## config.mk

```make
export PLATFORM = ihp-sg13g2
export DESIGN_NAME = clock_period_meter
export DESIGN_NICKNAME = d
export VERILOG_FILES = /design/src/rtl/clk_pkg.sv /design/src/rtl/sync_edge_detect.sv /design/src/rtl/clock_period_meter.sv
export SDC_FILE = /design/constraint.sdc
export NUM_CORES = 1
export LEC_CHECK = 0
export BUFFER_PORTS_ARGS = -buffer_cell sg13g2_buf_4
export CAP_MARGIN = 20
export CORE_ASPECT_RATIO = 0.6
export CORE_MARGIN = 20
export CORE_UTILIZATION = 54
export CTS_BUF_LIST = sg13g2_buf_8
export DETAILED_ROUTE_END_ITERATION = 6
export PLACE_DENSITY = 0.87
export REMOVE_ABC_BUFFERS = 1
export SETUP_SLACK_MARGIN = 0.05
export SYNTH_ARGS = -nofsm -noshare
export SYNTH_HDL_FRONTEND = slang
export SYNTH_HIERARCHICAL = 1
export SYNTH_SLANG_ARGS = --single-unit
```

## constraint.sdc

```tcl
create_clock -name clk_74 -period 1.75 [get_ports clk_74]
set_input_delay 0.35 -clock clk_74 [delete_from_list [all_inputs] [get_ports clk_74]]
set_output_delay 0.35 -clock clk_74 [all_outputs]
set_load 0.005 [all_outputs]
```

## src/rtl/clk_pkg.sv

```systemverilog
// Shared clock constants and helpers for consumers of the core's divided clocks.
package clk_pkg;

    localparam int unsigned CLK_74_HZ = 74_000_000;

    // A divider toggling every term_count cycles produces a period of twice that.
    function automatic int unsigned expected_period(input int unsigned term_count);
        return 2 * term_count;
    endfunction

endpackage

```

## src/rtl/sync_edge_detect.sv

```systemverilog
// Synchronizes an asynchronous level into clk_74 and emits one-cycle rise/fall pulses.
module sync_edge_detect #(
    parameter int unsigned SYNC_STAGES = 2
) (
    input  logic clk_74,
    input  logic reset_n,
    input  logic d_async,
    output logic level,
    output logic rise,
    output logic fall
);

    logic [SYNC_STAGES-1:0] sync_q;
    logic                   level_q;

    always_ff @(posedge clk_74 or negedge reset_n) begin
        if (!reset_n) begin
            sync_q  <= '0;
            level_q <= 1'b0;
        end else begin
            sync_q  <= {sync_q[SYNC_STAGES-2:0], d_async};
            level_q <= sync_q[SYNC_STAGES-1];
        end
    end

    assign level = sync_q[SYNC_STAGES-1];
    assign rise  = level & ~level_q;
    assign fall  = ~level & level_q;

endmodule

```

## src/rtl/clock_period_meter.sv

```systemverilog
// Measures period and high time of a slow clock in clk_74 cycles, with stall and lock status.
module clock_period_meter
    import clk_pkg::*;
#(
    parameter int unsigned WIDTH       = 32,
    parameter int unsigned SYNC_STAGES = 2,
    parameter int unsigned TIMEOUT     = CLK_74_HZ,
    parameter int unsigned LOCK_COUNT  = 4
) (
    input  logic             clk_74,
    input  logic             reset_n,
    input  logic             clk_in,
    input  logic             enable,
    output logic [WIDTH-1:0] period,
    output logic [WIDTH-1:0] high_time,
    output logic             valid,
    output logic             locked,
    output logic             timeout
);

    typedef enum logic [1:0] {
        StIdle     = 2'd0,
        StWaitRise = 2'd1,
        StMeasure  = 2'd2,
        StStalled  = 2'd3
    } state_e;

    localparam int unsigned          StreakW     = $clog2(LOCK_COUNT + 1);
    localparam logic [WIDTH-1:0]     TimeoutLast = WIDTH'(TIMEOUT - 1);
    localparam logic [WIDTH-1:0]     TimeoutMax  = WIDTH'(TIMEOUT);
    localparam logic [StreakW-1:0]   LockMax     = StreakW'(LOCK_COUNT);

    logic clk_level, rise_evt, fall_evt;

    sync_edge_detect #(
        .SYNC_STAGES(SYNC_STAGES)
    ) u_sync (
        .clk_74  (clk_74),
        .reset_n (reset_n),
        .d_async (clk_in),
        .level   (clk_level),
        .rise    (rise_evt),
        .fall    (fall_evt)
    );

    state_e             state_q, state_d;
    logic [WIDTH-1:0]   cnt_q, cnt_d;
    logic [WIDTH-1:0]   hold_q, hold_d;
    logic [WIDTH-1:0]   period_q, period_d;
    logic [WIDTH-1:0]   high_q, high_d;
    logic [StreakW-1:0] streak_q, streak_d;
    logic               valid_q, valid_d;
    logic               locked_q, locked_d;
    logic               timeout_q, timeout_d;

    logic [WIDTH-1:0] cnt_plus1;
    logic             cnt_at_limit;

    assign cnt_plus1    = cnt_q + WIDTH'(1);
    assign cnt_at_limit = (cnt_q == TimeoutLast);

    always_comb begin
        state_d   = state_q;
        hold_d    = hold_q;
        period_d  = period_q;
        high_d    = high_q;
        streak_d  = streak_q;
        locked_d  = locked_q;
        timeout_d = timeout_q;
        valid_d   = 1'b0;

        if (rise_evt) begin
            cnt_d = '0;
        end else if (cnt_q != TimeoutMax) begin
            cnt_d = cnt_plus1;
        end else begin
            cnt_d = cnt_q;
        end

        unique case (state_q)
            StIdle: begin
                cnt_d     = '0;
                streak_d  = '0;
                locked_d  = 1'b0;
                timeout_d = 1'b0;
                state_d   = StWaitRise;
            end
            StWaitRise: begin
                if (rise_evt) begin
                    state_d = StMeasure;
                end else if (cnt_at_limit) begin
                    state_d   = StStalled;
                    timeout_d = 1'b1;
                end
            end
            StMeasure: begin
                if (fall_evt && !clk_level) begin
                    hold_d = cnt_plus1;
                end
                if (rise_evt) begin
                    period_d = cnt_plus1;
                    high_d   = hold_q;
                    valid_d  = 1'b1;
                    // Streak of 0 means this is the first period since (re)entering MEASURE.
                    if (streak_q == '0 || cnt_plus1 != period_q) begin
                        streak_d = StreakW'(1);
                    end else if (streak_q != LockMax) begin
                        streak_d = streak_q + StreakW'(1);
                    end
                    locked_d = (streak_d >= LockMax);
                end else if (cnt_at_limit) begin
                    state_d   = StStalled;
                    timeout_d = 1'b1;
                    locked_d  = 1'b0;
                    streak_d  = '0;
                end
            end
            StStalled: begin
                if (rise_evt) begin
                    state_d   = StMeasure;
                    timeout_d = 1'b0;
                end
            end
            default: state_d = StIdle;
        endcase

        // Disabling overrides everything, including a coincident rising edge.
        if (!enable) begin
            state_d   = StIdle;
            cnt_d     = '0;
            streak_d  = '0;
            locked_d  = 1'b0;
            timeout_d = 1'b0;
            valid_d   = 1'b0;
        end
    end

    always_ff @(posedge clk_74 or negedge reset_n) begin
        if (!reset_n) begin
            state_q   <= StIdle;
            cnt_q     <= '0;
            hold_q    <= '0;
            period_q  <= '0;
            high_q    <= '0;
            streak_q  <= '0;
            valid_q   <= 1'b0;
            locked_q  <= 1'b0;
            timeout_q <= 1'b0;
        end else begin
            state_q   <= state_d;
            cnt_q     <= cnt_d;
            hold_q    <= hold_d;
            period_q  <= period_d;
            high_q    <= high_d;
            streak_q  <= streak_d;
            valid_q   <= valid_d;
            locked_q  <= locked_d;
            timeout_q <= timeout_d;
        end
    end

    assign period    = period_q;
    assign high_time = high_q;
    assign valid     = valid_q;
    assign locked    = locked_q;
    assign timeout   = timeout_q;

endmodule

```

==> flow_metrics.tcl <==
set metrics [dict create \
    nets 923 \
    routed-wl-metal4_mm 1.755 \
    synth.cell_area_um2 12800 \
    drc 0 \
    n_antenna_cell 0 \
    hold_viol 0 \
    design.core.area_um2 22480 \
    cts_tree "built" \
    wire_per_inst_um 29.45 \
    holdCritPathClass "input pin to flop" \
    r2r_setup_slack_ns -0.17 \
    synth_top_area_share_pct 52.80 \
    holdWs_ns 0.1391 \
    routedLengthmetal2_mm 12.91 \
    grt.total_usage_pct 9.231 \
    netlist_instances 712 \
    status "finished with violations" \
    yosysSeqAreaShare_pct 52.80 \
    critPathKind "flop to flop" \
    die-area_um2 38030 \
    synth.most_common_cell "dfrbpq_1" \
    fin_cells 927 \
    gr-total-overflow 0 \
    initial_core_util_pct 56.96 \
    cp.buffers_inverters 5 \
    synth_top_cell_by_area "dfrbpq_1" \
    routed_wl_mm 27.30 \
    max_slew_margin_pct 89.83 \
    p_leak_nw 559.1 \
    cp_cell_sequence "nand3_1 > buf_1 > buf_1 > nor3_2 > buf_2 > buf_8 > xor2_1 > a221oi_1 > nand4_1 > nor4_2 > buf_2 > nand3_1 > a22oi_1" \
    antenna_found_initial 0 \
    critPathMaxStageDelay_ns 0.21 \
    crit_family "simple AND/OR/NAND/NOR gates" \
    yosys_warnings 4 \
    port_buffers 70 \
    violations "fanout limit, setup timing" \
    first_global_vias 6117 \
    htreeDepth 5 \
    rsz0062_at_grt "true" \
    die_h_um 159.3 \
    ctsRootBufferMaster "buf_8" \
    finish.utilization_pct 69.06 \
    die_w_um 238.8 \
    ys_ff_latch 138 \
    num_rows 30 \
    power_mw 8.384 \
    ys.flop_type "dfrbpq_1" \
    fillCellCount 975 \
    cp-end-kind "flop" \
    hpwlAfterDp_mm 20.52 \
    p_per_area_nw_per_um2 540.1 \
    final_max_slew_viol_count 0 \
    grt_pass1_wl_mm 41.54 \
    cp.arrival_ns 2.10 \
    startpoint "cnt_q[8]" \
    grt_max_degree 17 \
    clock_skew_ns 0.009860 \
    peakVddDrop_v 0.01528 \
    metal3_length_mm 12.52 \
    taps 0 \
    dp_slack_ns -0.1881 \
    clock_latency_ns 0.30 \
    place_area_um2 14000 \
    final_cell_area_um2 15520 \
    io_pins 71 \
    ant_nets 0 \
    crit_slowest_cell "dfrbpq_2" \
    worstHoldStart "clk_in" \
    crit_path_start_kind "flop" \
    avgSynthCellArea_um2 17.98 \
    drive_gt1_share_pct 18.12 \
    clock_sinks 138 \
    setup_ws_ns -0.1749 \
    fin_setup_tns_ns -0.4337 \
    min_period_over_period_pct 110.0 \
    worstMarginPinSlew_ns 0.2551 \
    drv_fanout 1 \
    area_growth_pct 21.24 \
    clock_path_buffers 3 \
    ys_top_cells_by_area "dfrbpq_1 53%, mux2_1 6.0%, nor2_1 4.7%" \
    gp_congestion 0.5559 \
    hold_buffers 0 \
    cts_made_buffers 49 \
    yosys-top-cells-count "138 x dfrbpq_1, 83 x nor2_1, 57 x nand2_1" \
    setup_violations 3 \
    clkSlewWorstSetupHoldPaths_ns 0.03 \
    placed_cells 844 \
    cp.required_ns 1.92 \
    cap_violations 0 \
    viasPerCell 6.649 \
    crit-reg2reg-launch "cnt_q[8]" \
    synth.distinct_cells 32 \
    first_pass_iters 4 \
    period_needed_ns 1.925 \
    drt_iter0_drc 487 \
    num_vias 6164 \
    cp_max_fo 7 \
    fmax_mhz 519.5 \
]
## layout make-up
class / count / area, um^2 / share of cell area, %
clock buffers: 49 / 1156 / 7.445
clock inverters: 10 / 54.43 / 0.3506
inverters: 20 / 108.9 / 0.7013
multi-input cells: 493 / 5231 / 33.70
flip-flops and latches: 138 / 6773 / 43.63
repair buffers: 217 / 2201 / 14.18
## flip-flops by register name (all words and copies together), names as in the netlist, 2 cells and up
name	cells
streak_q	3
cnt_q	32
period	32
u_sync/sync_q	2
hold_q	32
high_time	32
state_q	2
## cell usage in the layout (no fill, tap or decap), types with 5 or more instances in the layout
| cell type | synthesis | layout |
|---|---|---|
| and4_1 | 12 | 11 |
| xor2_1 | 23 | 23 |
| inv_1 | 20 | 30 |
| nor2_1 | 83 | 82 |
| nor3_1 | 14 | 13 |
| nor2b_1 | 20 | 20 |
| mux2_1 | 42 | 42 |
| dfrbpq_1 | 138 | 131 |
| nor4_2 | 2 | 7 |
| xnor2_1 | 28 | 28 |
| o21ai_1 | 49 | 49 |
| a21o_1 | 5 | 5 |
| buf_8 | 13 | 52 |
| nand4_1 | 29 | 29 |
| a221oi_1 | 5 | 5 |
| dfrbpq_2 | 0 | 7 |
| buf_2 | 10 | 18 |
| buf_1 | 32 | 121 |
| nand2b_1 | 11 | 11 |
| nor4_1 | 14 | 9 |
| a21oi_1 | 45 | 45 |
| nand2_1 | 57 | 55 |
| nand3_1 | 19 | 19 |
| and2_1 | 18 | 18 |
| buf_4 | 4 | 75 |
## routing by layer
| layer | up-vias | track usage [%] | part of all wire (%) |
|---|---|---|---|
| Metal4 | 18 | 0.5600 | 6.4 |
| Metal2 | 2848 | 21.49 | 47 |
| Metal3 | 328 | 15.51 | 46 |
| Metal5 | - | 0.03607 | 0.40 |
| Metal1 | 2970 | - | - |
## report_power, final
part           switching, mW  total (mW)  internal [mW]
Combinational          0.206       0.462          0.256
Clock                   1.04        3.10           2.06
Sequential             0.119        4.82           4.70
Total                   1.36        8.38           7.02
## worst paths after layout
kind | end | depth (start not counted)
max | streak_q[1] | 13
min | u_sync/sync_q[0] | 1
max reg2reg | streak_q[1] | 13
min reg2reg | u_sync/sync_q[1] | 0
max in group asynchronous | hold_q[0] | 3
min in group asynchronous | period[29] | 2
## kinds of logic (layout without fill, tap and decap cells)
kind of cell	after synthesis	count (layout)	synth area share, %
compound gates	107	107	7.977
flops	138	138	52.80
mux	42	42	5.952
xor+xnor	51	51	5.782
simple gates	293	293	20.56
buf+inv	81	296	6.929
## timing repair
action	CTS	global route
pin swaps	17	14
gates resized for setup	17	12
setup buffers	13	11
gates cloned	0	0
endpoints found under the setup margin	5	8
No activity file was read; power rests on OpenSTA's default activity.
